--- config.mk ---
export PLATFORM = asap7
export DESIGN_NAME = ifid_fetch_stage
export DESIGN_NICKNAME = d
export VERILOG_FILES = /design/src/rtl/pipeline_pkg.sv /design/src/rtl/ifid_fetch_stage_sat_counter.sv /design/src/rtl/ifid_fetch_stage.sv
export SDC_FILE = /design/constraint.sdc
export NUM_CORES = 1
export LEC_CHECK = 0
export ABC_AREA = 0
export BUFFER_PORTS_ARGS = -buffer_cell BUFx2_ASAP7_75t_R
export CELL_PAD_IN_SITES_DETAIL_PLACEMENT = 0
export CELL_PAD_IN_SITES_GLOBAL_PLACEMENT = 1
export CORE_MARGIN = 1
export CORE_UTILIZATION = 37
export CORNER = WC
export CTS_BUF_LIST = BUFx8_ASAP7_75t_R
export CTS_CLUSTER_SIZE = 40
export DETAILED_ROUTE_END_ITERATION = 16
export PLACE_DENSITY_LB_ADDON = 0.1
export SYNTH_ARGS = -nofsm -noshare
export SYNTH_HDL_FRONTEND = slang
export SYNTH_SLANG_ARGS = --single-unit
--- constraint.sdc ---
# times in ps, capacitances in fF
create_clock -name clk -period 530 [get_ports clk]
set_clock_uncertainty 5 [all_clocks]
set_input_delay 159 -clock clk [delete_from_list [all_inputs] [get_ports clk]]
set_output_delay 159 -clock clk [all_outputs]
set_load 3 [all_outputs]
--- src/rtl/pipeline_pkg.sv ---
// Shared pipeline definitions: fetch FSM states, NOP encoding and the
// instruction field offsets the hazard unit uses for its RS/RT compare.
package pipeline_pkg;

  localparam int INSTR_W = 32;
  localparam int RS_LSB  = 21;
  localparam int RT_LSB  = 16;
  localparam logic [INSTR_W-1:0] NOP = 32'h0000_0000;

  typedef enum logic [1:0] {
    RUN   = 2'd0,
    STALL = 2'd1,
    FLUSH = 2'd2
  } fetch_state_e;

  // Instruction fetch is word-granular, so redirect targets drop their byte offset.
  function automatic logic [31:0] align_word(input logic [31:0] addr);
    return {addr[31:2], 2'b00};
  endfunction

  function automatic logic [4:0] rs_of(input logic [INSTR_W-1:0] instr);
    return instr[RS_LSB +: 5];
  endfunction

  function automatic logic [4:0] rt_of(input logic [INSTR_W-1:0] instr);
    return instr[RT_LSB +: 5];
  endfunction

endpackage

--- src/rtl/ifid_fetch_stage_sat_counter.sv ---
// Saturating event counter with synchronous reset; sticks at all-ones.
module sat_counter #(
  parameter int CNT_W = 16
) (
  input  logic             clk,
  input  logic             rst,
  input  logic             inc_i,
  output logic [CNT_W-1:0] count_o
);

  logic [CNT_W-1:0] count_q;

  always_ff @(posedge clk) begin
    if (rst) begin
      count_q <= '0;
    end else if (inc_i && (count_q != {CNT_W{1'b1}})) begin
      count_q <= count_q + 1'b1;
    end
  end

  assign count_o = count_q;

endmodule

--- src/rtl/ifid_fetch_stage.sv ---
// MIPS fetch stage: owns the PC, picks the next fetch address and captures
// the fetched instruction into the IF/ID pipeline register.
module ifid_fetch_stage
  import pipeline_pkg::*;
#(
  parameter logic [31:0] RESET_PC = 32'h0000_0000,
  parameter int          CNT_W    = 16
) (
  input  logic               clk,
  input  logic               rst,
  input  logic               pc_hold,
  input  logic               ifid_hold,
  input  logic               ifid_flush,
  input  logic               branch_taken,
  input  logic [31:0]        branch_target,
  input  logic               jump_valid,
  input  logic [31:0]        jump_target,
  input  logic [INSTR_W-1:0] imem_instr,
  output logic [31:0]        pc,
  output logic [INSTR_W-1:0] ifid_instr,
  output logic [31:0]        ifid_pc4,
  output logic               ifid_valid,
  output logic [1:0]         fetch_state,
  output logic [CNT_W-1:0]   stall_cnt,
  output logic [CNT_W-1:0]   flush_cnt
);

  logic [31:0]        pc_q, pc_d, pc_plus4;
  logic [INSTR_W-1:0] instr_q;
  logic [31:0]        pc4_q;
  logic               valid_q;
  fetch_state_e       state_q;
  logic               stall_inc, flush_inc;

  assign pc_plus4 = pc_q + 32'd4;

  // Redirects outrank pc_hold: the hazard unit raises hold alongside a flush.
  always_comb begin
    pc_d = pc_plus4;
    if (branch_taken)    pc_d = align_word(branch_target);
    else if (jump_valid) pc_d = align_word(jump_target);
    else if (pc_hold)    pc_d = pc_q;
  end

  always_ff @(posedge clk) begin
    if (rst) pc_q <= RESET_PC;
    else     pc_q <= pc_d;
  end

  // IF/ID register and trace FSM share one priority chain: flush, hold, load.
  always_ff @(posedge clk) begin
    if (rst) begin
      instr_q <= NOP;
      pc4_q   <= '0;
      valid_q <= 1'b0;
      state_q <= RUN;
    end else if (ifid_flush) begin
      instr_q <= NOP;
      pc4_q   <= '0;
      valid_q <= 1'b0;
      state_q <= FLUSH;
    end else if (ifid_hold) begin
      state_q <= STALL;
    end else begin
      instr_q <= imem_instr;
      pc4_q   <= pc_plus4;
      valid_q <= 1'b1;
      state_q <= RUN;
    end
  end

  // Only events that affect a real instruction are counted.
  assign stall_inc = ifid_hold & ~ifid_flush & valid_q;
  assign flush_inc = ifid_flush & valid_q;

  sat_counter #(.CNT_W(CNT_W)) u_stall_cnt (
    .clk     (clk),
    .rst     (rst),
    .inc_i   (stall_inc),
    .count_o (stall_cnt)
  );

  sat_counter #(.CNT_W(CNT_W)) u_flush_cnt (
    .clk     (clk),
    .rst     (rst),
    .inc_i   (flush_inc),
    .count_o (flush_cnt)
  );

  assign pc          = pc_q;
  assign ifid_instr  = instr_q;
  assign ifid_pc4    = pc4_q;
  assign ifid_valid  = valid_q;
  assign fetch_state = state_q;

endmodule
* Yosys cells after proc, flatten, opt, wreduce, memory -nomap -nowiden *
Cells that the tools add are included.

operators by class
  add/subtract/negate cells = 3
  equal/unequal tests = 3
  mux-type cells = 5
  bitwise gates (word level) = 4
  reduce and logical (&&, ||, !) cells = 4

operators by type and width
  operator                                                                  number
  32-bit two-way mux                                                        3
  16-bit by 1-bit adder with 16-bit output (second input constant)          2
  32-bit by 3-bit adder with 32-bit output (second input constant)          1
  16-bit inequality test (second input constant)                            2
  1-bit AND                                                                 3
  3-bit by 1-bit inequality test with 1-bit output (second input constant)  1
  3-bit OR reduction                                                        1
  1-bit logical AND                                                         2
  2-bit two-way mux                                                         1
  2-bit OR reduction                                                        1
  1-bit two-way mux                                                         1
  1-bit NOT                                                                 1

word-level totals
  register bits after elaboration = 131
  bits of input ports = 103
  output and inout port bits = 131
  word-level logic and storage cells = 28

* Longest topological paths before layout *
Gate-level depths: netlist (run 1).

  depth in word-level cells = 4
  depth in mapped cells = 8
  gate-level depth less buffers = 6

* By module *
Synthesis (run 1) repeated with hierarchy kept, for this count alone.

unflattened totals
  cells, all modules = 864
  area, all modules = 104.874 sq um

by module, submodules not included
  module            instances  cells each  area an instance (sq um)  sequential area each (sq um)
  ifid_fetch_stage  1          674         78.601                    27.702
  sat_counter       2          95          13.137                    4.666

* Worst setup path after synthesis (run 1) *
No wires, ideal clock.

  path kind = register to register
  from = register pc_q[6], in the netlist pc[6]
  to = register pc_q[25], in the netlist pc[25]
  library setup time = 7.9 ps
  arrival time = 568.1 ps
  data required time = 517.1 ps
  setup slack = -51.0 ps
  stages on the path, launching flop included = 9
  buffers on the path = 2
  period minus slack after synthesis = 581.0 ps
  path through = DFFHQNx1 > OR5x2 > OR5x2 > OR3x1 > BUFx6f > OR3x1 > OA211x2 > OA211x2 > BUFx6f

on the way
  longest elaborated chain between the ends = 4

RTL lines
  what                                      RTL line                source
  start, declared                           ifid_fetch_stage.sv:28  logic [31:0] pc_q, pc_d, pc_plus4;
  start signal, assigned                    ifid_fetch_stage.sv:47  else pc_q <= pc_d;
  32-bit by 3-bit adder with 32-bit output  ifid_fetch_stage.sv:35  assign pc_plus4 = pc_q + 32'd4;
  32-bit two-way mux                        ifid_fetch_stage.sv:42  else if (pc_hold) pc_d = pc_q;
  32-bit two-way mux                        ifid_fetch_stage.sv:41  else if (jump_valid) pc_d = align_word(jump_target);
  32-bit two-way mux                        ifid_fetch_stage.sv:40  if (branch_taken) pc_d = align_word(branch_target);

Every way passes these cells. The select of a mux whose other input is x is not followed.
A chain may end at the register's enable or synchronous reset.

* Worst setup path after layout (run 1) *
  from = register pc_q[8], in the netlist pc[8]
  to = register pc_q[20], in the netlist pc[20]

Same word-level chain as after synthesis.

==> flow_summary.json, run 1 <==
{
  "outcome": "finished clean",
  "ys_seq_area_share_pct": 40.18,
  "fp.dieArea_sq_um": 316.2,
  "maxCapViolations": 0,
  "num_vias": 7447,
  "rsz0062_at_grt": "no",
  "synth_area_leaders": "DFFHQNx1 (40%), INVx1 (7.0%), AO22x1 (5.7%)",
  "ir_worst_vdd_v": 0.001687,
  "routabilityCongestion": 0.5395,
  "min_to": "ifid_pc4[27]$_SDFFE_PP0N_",
  "final_area_sq_um": 115.6,
  "slew_viol_final": 0,
  "dr_wl_m3_microns": 1081,
  "drtAntennaViolNets": 0,
  "grt_pass1_wl_microns": 3697,
  "r2r_end": "pc[20]$_SDFFE_PP0P_",
  "yosys_most_used_dff": "DFFHQNx1",
  "powerDensity_nw_per_um2": 4486,
  "start_util_pct": 37.46,
  "synthCells": 729,
  "fmax_mhz": 1933,
  "fin_util_pct": 46.97,
  "worstPathMaxFanout": 3,
  "r2r_slack_ps": 13,
  "clk_pin_slew_ps": 25,
  "clock-root-buffer": "BUFx8",
  "final_common_cell": "BUFx2",
  "setup_viol": 0,
  "n_antenna_cell": 0,
  "pin_count": 234,
  "worst_hold_startpoint": "ifid_pc4[27]$_SDFFE_PP0N_",
  "crit_type": "reg -> reg",
  "wl_m4_microns": 227,
  "top_layer_used": "M5",
  "grt_pass1_vias": 7027,
  "worstReg2RegStart": "pc[8]$_SDFFE_PP0P_",
  "reg2reg_depth": 7,
  "start_kind": "register",
  "fin_crit_ps": 517.4,
  "grt.total_usage_pct": 9.205,
  "drc_errors": 0,
  "cts_tree": "done",
  "cts_buffers": 17,
  "fin_crit_sh_pct": 97.62,
  "gr-total-overflow": 0,
  "crit_required_ps": 593,
  "yosysTopAreaCell": "DFFHQNx1",
  "die_y_microns": 17.78,
  "hp-class": "reg -> reg",
  "synthesis.area_sq_um": 92.18,
  "htree_levels": 4,
  "routedWlPerCell_microns": 2.264,
  "routed_wl_microns": 2463,
  "maxSlewHeadroom_pct": 52.07,
  "grt_max_degree": 49,
  "io_buffers": 225,
  "hold_viol": 0,
  "cp-end-kind": "register",
  "synthArstFlopShare_pct": 0,
  "synth_top_area_share_pct": 40.18,
  "post_dp_cell_area_sq_um": 111.1,
  "clock_sink_count": 127,
  "dr.pass1.iters": 4,
  "ctsHoldBuffers": 0,
  "hold_path_depth": 1,
  "p_leak_nw": 1451,
  "tightest_slew_ps": 153.4,
  "areaGrowthSynthToFinish_pct": 25.39,
  "core_sq_um": 246.1,
  "layout.nets": 1062,
  "arrival_ps": 580,
  "synth-seq-cells": 127,
  "dr.first_iter.drc_count": 131,
  "die_w_microns": 17.78,
  "rows": 58,
  "insertion_delay_ps": 91,
  "wl_m2_microns": 1028,
  "avgSynthCellArea_sq_um": 0.1264,
  "yosysWarnings": 1,
  "drive_gt1_share_pct": 43.42,
  "ys_types": 36,
  "layout_common_cells": "BUFx2 (262), INVx1 (145), DFFHQNx1 (127)",
  "hpwlAfterDp_microns": 1915,
  "cts_buffer_depth": 2,
  "routed_via_density": 6.845
}
[layer usage]
layer  track usage [%]  vias up
M1                   -     2897
M2               21.92     3945
M3               16.77      480
M4               3.140      125
M5               3.563        0
M6                   0        0
M7                   0        -
[synthesized netlist by cell type (16+ instances only)]
master	count
INVx1	147
DFFHQNx1	127
BUFx2	61
AO22x1	40
OR3x1	33
XNOR2x2	30
NAND2x1	29
AND2x2	22
AND3x1	22
AO21x1	22
OR4x1	22
OA211x2	20
OAI21x1	18
OA21x2	17
AOI21x1	16
OR2x2	16
[critical path, stage by stage, from the launching register on]
cell and delay (ps):
DFFHQNx1 86, BUFx2 41, OR4x2 75, OR4x1 75, OR4x1 76, XNOR2x2 52
OA222x2 47, OA211x2 38
[power by group]
part | leakage (nW) | internal, W | switching, W
Sequential | 334 | 0.000233 | 0.00000548
Combinational | 1040 | 0.0000379 | 0.0000422
Clock | 80.0 | 0.000104 | 0.0000943
Total | 1450 | 0.000375 | 0.000142
[timing repair]
item                       CTS  global route
setup endpoints to repair    0             2
setup buffers                0             0
resized for setup            0             1
[final cells by class]
class / instances / area [sq um]
multi-input combinational: 389 / 43.74
tie: 4 / 0.1750
tap: 116 / 3.383
timing repair buffer: 273 / 20.35
clock buffer: 19 / 3.324
sequential: 127 / 37.03
fill: 1329 / 130.5
inverter: 147 / 6.474
clock inverter: 13 / 1.094
[cell families after synthesis]
group	count (synthesis)	synth area share, %
and+or+nand+nor	176	17.98
DFF	127	40.18
other	1	0.04745
xor gates and xnor gates	32	5.584
AOI/OAI and AO/OA	181	23.87
buffers and inverters	212	12.34
[how the worst max path moves through the flow]
stage                                  start                         to  slack, ps
final                     pc[8]$_SDFFE_PP0P_        pc[20]$_SDFFE_PP0P_         13
after global routing      pc[8]$_SDFFE_PP0P_        pc[17]$_SDFFE_PP0P_          2
after CTS                 pc[9]$_SDFFE_PP0P_  ifid_pc4[31]$_SDFFE_PP0N_          7
after detailed placement  pc[9]$_SDFFE_PP0P_  ifid_pc4[28]$_SDFFE_PP0N_         13
after global placement    pc[8]$_SDFFE_PP0P_        pc[20]$_SDFFE_PP0P_         15
after floorplan           pc[6]$_SDFFE_PP0P_        pc[25]$_SDFFE_PP0P_        -34
[stage by stage]
| step | setup TNS (ps) | hold slack (ps) | std cells | setup slack, ps | total power (W) |
|---|---|---|---|---|---|
| 2_1_floorplan | -86.84 | 69.06 | 732 | -34.27 | 0.0003008 |
| 3_5_place_dp | 0 | 72.14 | 1056 | 12.79 | 0.0003277 |
| 4_1_cts | 0 | 73.23 | 1088 | 7.306 | 0.0005219 |
| 5_1_grt | 0 | 74.91 | 1088 | 2.225 | 0.0005322 |
| 6_report | 0 | 72.61 | 1088 | 12.62 | 0.0005184 |
| 3_3_place_gp | 0 | 72.44 | 1056 | 15.01 | 0.0003274 |
[registers in the layout, summed over array words and instances, names as in the netlist]
name and cells:
fetch_state 2, u_flush_cnt.count_o 16, ifid_instr 32, u_stall_cnt.count_o 16, ifid_valid 1, ifid_pc4 30, pc 30
Note: power is estimated with default switching activity, not from simulation.
==> inputs of run 2 (changes only) <==
CORE_UTILIZATION = 36   (was 37)
CTS_BUF_LIST = unset   (was BUFx8_ASAP7_75t_R)
SETUP_SLACK_MARGIN = 2.0   (was unset)
==> flow_summary.json, run 2 (synthesis results as in run 1) <==
{
  "drive_gt1_share_pct": 43.76,
  "clock-root-buffer": "BUFx4",
  "drtAntennaViolNets": 0,
  "crit_type": "reg -> reg",
  "crit_required_ps": 620,
  "htree_levels": 4,
  "worstReg2RegStart": "pc[6]$_SDFFE_PP0P_",
  "routedWlPerCell_microns": 2.305,
  "die_y_microns": 18.00,
  "worst_hold_startpoint": "imem_instr[27]",
  "worstPathMaxFanout": 5,
  "hold_path_depth": 2,
  "seq_area_sq_um": 37.03,
  "core_sq_um": 249.5,
  "holdWs_ps": 63.48,
  "r2r_end": "pc[24]$_SDFFE_PP0P_",
  "p_leak_nw": 1484,
  "start_kind": "register",
  "arrival_ps": 606,
  "hpwlAfterDp_microns": 1950,
  "cp-end-kind": "register",
  "dr.pass1.iters": 4,
  "setup_viol": 0,
  "fin_util_pct": 47.07,
  "p_switching_w": 0.0001524,
  "areaGrowthSynthToFinish_pct": 27.38,
  "hp-class": "in -> reg",
  "fillers": 1337,
  "combPwrFrac_pct": 14.1,
  "cts_resized": 0,
  "maxCapViolations": 0,
  "grt.total_usage_pct": 9.171,
  "layout.nets": 1068,
  "cts_buffer_depth": 2,
  "dr.first_iter.drc_count": 140,
  "clock_sink_count": 127,
  "io_buffers": 225,
  "slew_viol_final": 0,
  "ir_worst_vdd_v": 0.002446,
  "fmax_mhz": 1938,
  "multi_input_area_sq_um": 43.74,
  "pin_count": 234,
  "fp.dieArea_sq_um": 324.0,
  "hold_viol": 0,
  "routabilityCongestion": 0.5387,
  "tightest_slew_ps": 152.7,
  "min_to": "ifid_instr[27]$_SDFFE_PP0N_",
  "fin_crit_ps": 515.9,
  "n_antenna_cell": 0,
  "clk_pin_slew_ps": 24,
  "grt_pass1_wl_microns": 3747,
  "power_frac_seq_pct": 41.4,
  "cts_tree": "done",
  "grt_pass1_vias": 7225,
  "insertion_delay_ps": 123,
  "grt_max_degree": 49,
  "final_common_cell": "BUFx2",
  "outcome": "finished clean",
  "largest_reg_flops": 32,
  "drc_errors": 0,
  "powerDensity_nw_per_um2": 4914,
  "layout_common_cells": "BUFx2 (274), INVx1 (145), DFFHQNx1 (127)",
  "maxSlewHeadroom_pct": 52.29,
  "routed_via_density": 6.880,
  "cts_setup_buffers": 0,
  "rsz0062_at_grt": "no",
  "routed_wl_microns": 2522,
  "intPower_w": 0.0004231,
  "num_vias": 7527,
  "ctsHoldBuffers": 0,
  "clkPwrFrac_pct": 44.5,
  "reg2reg_depth": 7,
  "fin_crit_sh_pct": 97.33,
  "cts_buffers": 17,
  "die_w_microns": 18.00,
  "r2r_slack_ps": 14,
  "sw_frac_of_total_pct": 26.42,
  "start_util_pct": 36.95,
  "rows": 58,
  "gr-total-overflow": 0
}
==> run 2: worst max-delay path by stage <==
stage / start / endpoint / cells after the start
6_report: pc[6]$_SDFFE_PP0P_ / pc[24]$_SDFFE_PP0P_ / 7
5_1_grt: pc[6]$_SDFFE_PP0P_ / pc[24]$_SDFFE_PP0P_ / 7
4_1_cts: pc[6]$_SDFFE_PP0P_ / ifid_pc4[28]$_SDFFE_PP0N_ / 6
3_5_place_dp: branch_taken / pc[7]$_SDFFE_PP0P_ / 8
3_3_place_gp: branch_taken / pc[7]$_SDFFE_PP0P_ / 8
2_1_floorplan: pc[6]$_SDFFE_PP0P_ / pc[25]$_SDFFE_PP0P_ / 8
==> run 2: cell type report <==
| cell class | instances | share of cell area, % |
|---|---|---|
| multi-input combinational | 389 | 37.25 |
| sequential | 127 | 31.54 |
| timing repair buffer | 279 | 17.51 |
| tap | 116 | 2.881 |
| clock buffer | 21 | 3.887 |
| inverter | 147 | 5.501 |
| tie | 4 | 0.1490 |
| clock inverter | 11 | 1.279 |
==> run 2: metrics by stage <==
stage | std cells | power [W] | instance area (sq um) | worst slack (ps) | TNS [ps]
6_report | 1094 | 0.0005770 | 117.4 | 14.13 | 0
5_1_grt | 1094 | 0.0005919 | 117.4 | 3.896 | 0
4_1_cts | 1094 | 0.0005803 | 117.4 | 10.11 | 0
3_5_place_dp | 1062 | 0.0003276 | 111.3 | 4.250 | 0
3_3_place_gp | 1062 | 0.0003272 | 111.3 | 8.842 | 0
2_1_floorplan | 732 | 0.0003008 | 92.34 | -34.27 | -86.84
==> run 2: worst max-delay path, stage by stage, from the launching register on <==
cell      delay [ps]
DFFHQNx1          91
OR5x2             94
OR5x2             80
BUFx2             44
OR3x1             52
XNOR2x2           48
OA211x2           52
AOI211x1          22
==> run 2: power groups by stage <==
stage	Sequential [W]	Clock [W]	Combinational [W]
after CTS	0.000239	0.000260	0.0000816
after global routing	0.000239	0.000267	0.0000851
final	0.000239	0.000257	0.0000811
after detailed placement	0.000246	0	0.0000812
after floorplan	0.000247	0	0.0000540
after global placement	0.000246	0	0.0000808
==> run 2: routing by layer <==
| metal | vias up | share of wire (%) | global-route usage (%) | wire [microns] |
|---|---|---|---|---|
| M7 | - | 0 | 0 | 0 |
| M2 | 4020 | 42 | 21.74 | 1056 |
| M6 | 0 | 0 | 0 | 0 |
| M3 | 475 | 44 | 17.17 | 1116 |
| M4 | 123 | 8.9 | 2.792 | 224 |
| M5 | 0 | 5.0 | 3.372 | 125 |
| M1 | 2909 | - | - | - |
==> inputs of run 3 (changes only) <==
CORE_ASPECT_RATIO = 1.5   (was unset)
GPL_TIMING_DRIVEN = 0   (was unset)
RECOVER_POWER = 25   (was unset)
==> flow_summary.json, run 3 (synthesis results as in run 1) <==
{
  "routed_wl_microns": 2769,
  "hpwlAfterDp_microns": 2130,
  "busiest_layer": "M3",
  "dr.first_iter.drc_count": 145,
  "maxCapViolations": 0,
  "fin_crit_sh_pct": 99.10,
  "p_leak_nw": 1561,
  "min_to": "ifid_valid$_SDFFE_PP0N_",
  "arrival_ps": 619,
  "ir_worst_vdd_v": 0.001864,
  "layout.nets": 1109,
  "largest_reg_flops": 32,
  "routedWlPerCell_microns": 2.381,
  "setup_slack_ps": 4.756,
  "clock_sink_count": 127,
  "r2r_end": "pc[19]$_SDFFE_PP0P_",
  "routabilityCongestion": 0.5583,
  "pin_count": 234,
  "tightest_slew_ps": 158.4,
  "fin_crit_ps": 525.2,
  "grt_use_m3_pct": 22.13,
  "ctsHoldBuffers": 0,
  "clk_pin_slew_ps": 22,
  "cts_tree": "done",
  "holdWs_ps": 57.81,
  "gr-total-overflow": 0,
  "die_y_microns": 21.60,
  "post_dp_cell_area_sq_um": 112.8,
  "grtUsagem2_pct": 18.86,
  "cts_buffers": 17,
  "maxSlewHeadroom_pct": 50.51,
  "reg2reg_depth": 8,
  "insertion_delay_ps": 125,
  "htree_levels": 4,
  "finalPower_w": 0.0005829,
  "n_antenna_cell": 0,
  "grt_pass1_vias": 7183,
  "drc_errors": 0,
  "start_kind": "register",
  "cts_buffer_depth": 2,
  "slew_viol_final": 0,
  "worstReg2RegStart": "pc[2]$_SDFFE_PP0P_",
  "rsz0062_at_grt": "yes",
  "crit_required_ps": 624,
  "worst_hold_startpoint": "ifid_hold",
  "areaGrowthSynthToFinish_pct": 31.33,
  "hold_viol": 0,
  "fp.dieArea_sq_um": 325.3,
  "layout_common_cells": "BUFx2 (308), INVx1 (147), DFFHQNx1 (127)",
  "fillers": 1460,
  "grt_pass1_wl_microns": 3997,
  "fmax_mhz": 1904,
  "r2r_slack_ps": 5,
  "die_w_microns": 15.06,
  "rows": 72,
  "grt_max_degree": 17,
  "clock-root-buffer": "BUFx4",
  "crit_type": "reg -> reg",
  "io_buffers": 223,
  "multi_input_area_sq_um": 43.74,
  "grt.total_usage_pct": 10.25,
  "use_m4_pct": 3.821,
  "num_vias": 7610,
  "drtAntennaViolNets": 0,
  "seq_area_sq_um": 37.03,
  "start_util_pct": 36.43,
  "worstPathMaxFanout": 5,
  "final_common_cell": "BUFx2",
  "pre_cts_slack_ps": -74.12,
  "cp-end-kind": "register",
  "core_sq_um": 253.0,
  "outcome": "finished clean",
  "powerDensity_nw_per_um2": 4815,
  "dr.pass1.iters": 3,
  "setup_viol": 0,
  "hold_path_depth": 2,
  "hp-class": "in -> reg",
  "routed_via_density": 6.543,
  "drive_gt1_share_pct": 45.83,
  "final_area_sq_um": 121.1
}
[run 3: cell types whose count changed in the layout (fill, tap and decap cells not counted), sizes merged]
cell / previous run / this run
BUF: 300 / 347
CKINVDC: 2 / 0
INV: 156 / 152
[run 3: worst max-delay path: stages, from the launching register on]
cell and delay, ps:
DFFHQNx1 92, BUFx3 38, OR4x1 66, OR4x1 72, BUFx3 41, OR3x1 63
OR4x1 60, XNOR2x2 43, AOI21x1 19
[run 3: how the worst max path moves through the flow]
stage,from,to,slack [ps],depth (start not counted)
after floorplan,pc[6]$_SDFFE_PP0P_,pc[25]$_SDFFE_PP0P_,-34,8
after global placement,pc[2]$_SDFFE_PP0P_,pc[25]$_SDFFE_PP0P_,-70,8
after detailed placement,pc[2]$_SDFFE_PP0P_,pc[25]$_SDFFE_PP0P_,-74,8
after CTS,pc[4]$_SDFFE_PP0P_,ifid_pc4[28]$_SDFFE_PP0N_,-3,7
after global routing,pc[2]$_SDFFE_PP0P_,pc[19]$_SDFFE_PP0P_,-9,8
final,pc[2]$_SDFFE_PP0P_,pc[19]$_SDFFE_PP0P_,5,8
[run 3: final cells by class]
cell class                 count  area share, %
inverter                     147          5.311
tap                          144          3.469
buffer                        61          3.854
multi-input combinational    389          36.13
sequential                   127          30.59
clock inverter                 5         0.3252
tie                            4         0.1445
clock buffer                  27          4.384
timing repair buffer         259          15.79
[run 3: timing repair]
action | in CTS | in global routing
setup buffers | 23 | 13
gates resized for setup | 7 | 3
pin swaps | 12 | 13
endpoints found under the setup margin | 20 | 16
[run 3: power breakdown]
| part | switching (W) | leakage (nW) | internal (W) |
|---|---|---|---|
| Clock | 0.0000933 | 114 | 0.000164 |
| Combinational | 0.0000445 | 1110 | 0.0000407 |
| Sequential | 0.00000561 | 334 | 0.000233 |
[run 3: through the flow]
stage               util (%)  instances  setup TNS, ps
CTS                    47.49       1151         -2.606
floorplan                  -        732         -86.84
global placement       44.58       1099          -1597
finish                 47.85       1163              0
global route           47.85       1163         -23.91
detailed placement     44.58       1099          -1681
[run 3: layer usage]
metal  wire length (microns)  share of wire, %  vias up
M1                         -                 -     2991
M2                       946                34     4008
M3                      1379                50      443
M4                       219               7.9      166
M5                       223               8.1        2
M6                         0                 0        0
M7                         0                 0        -
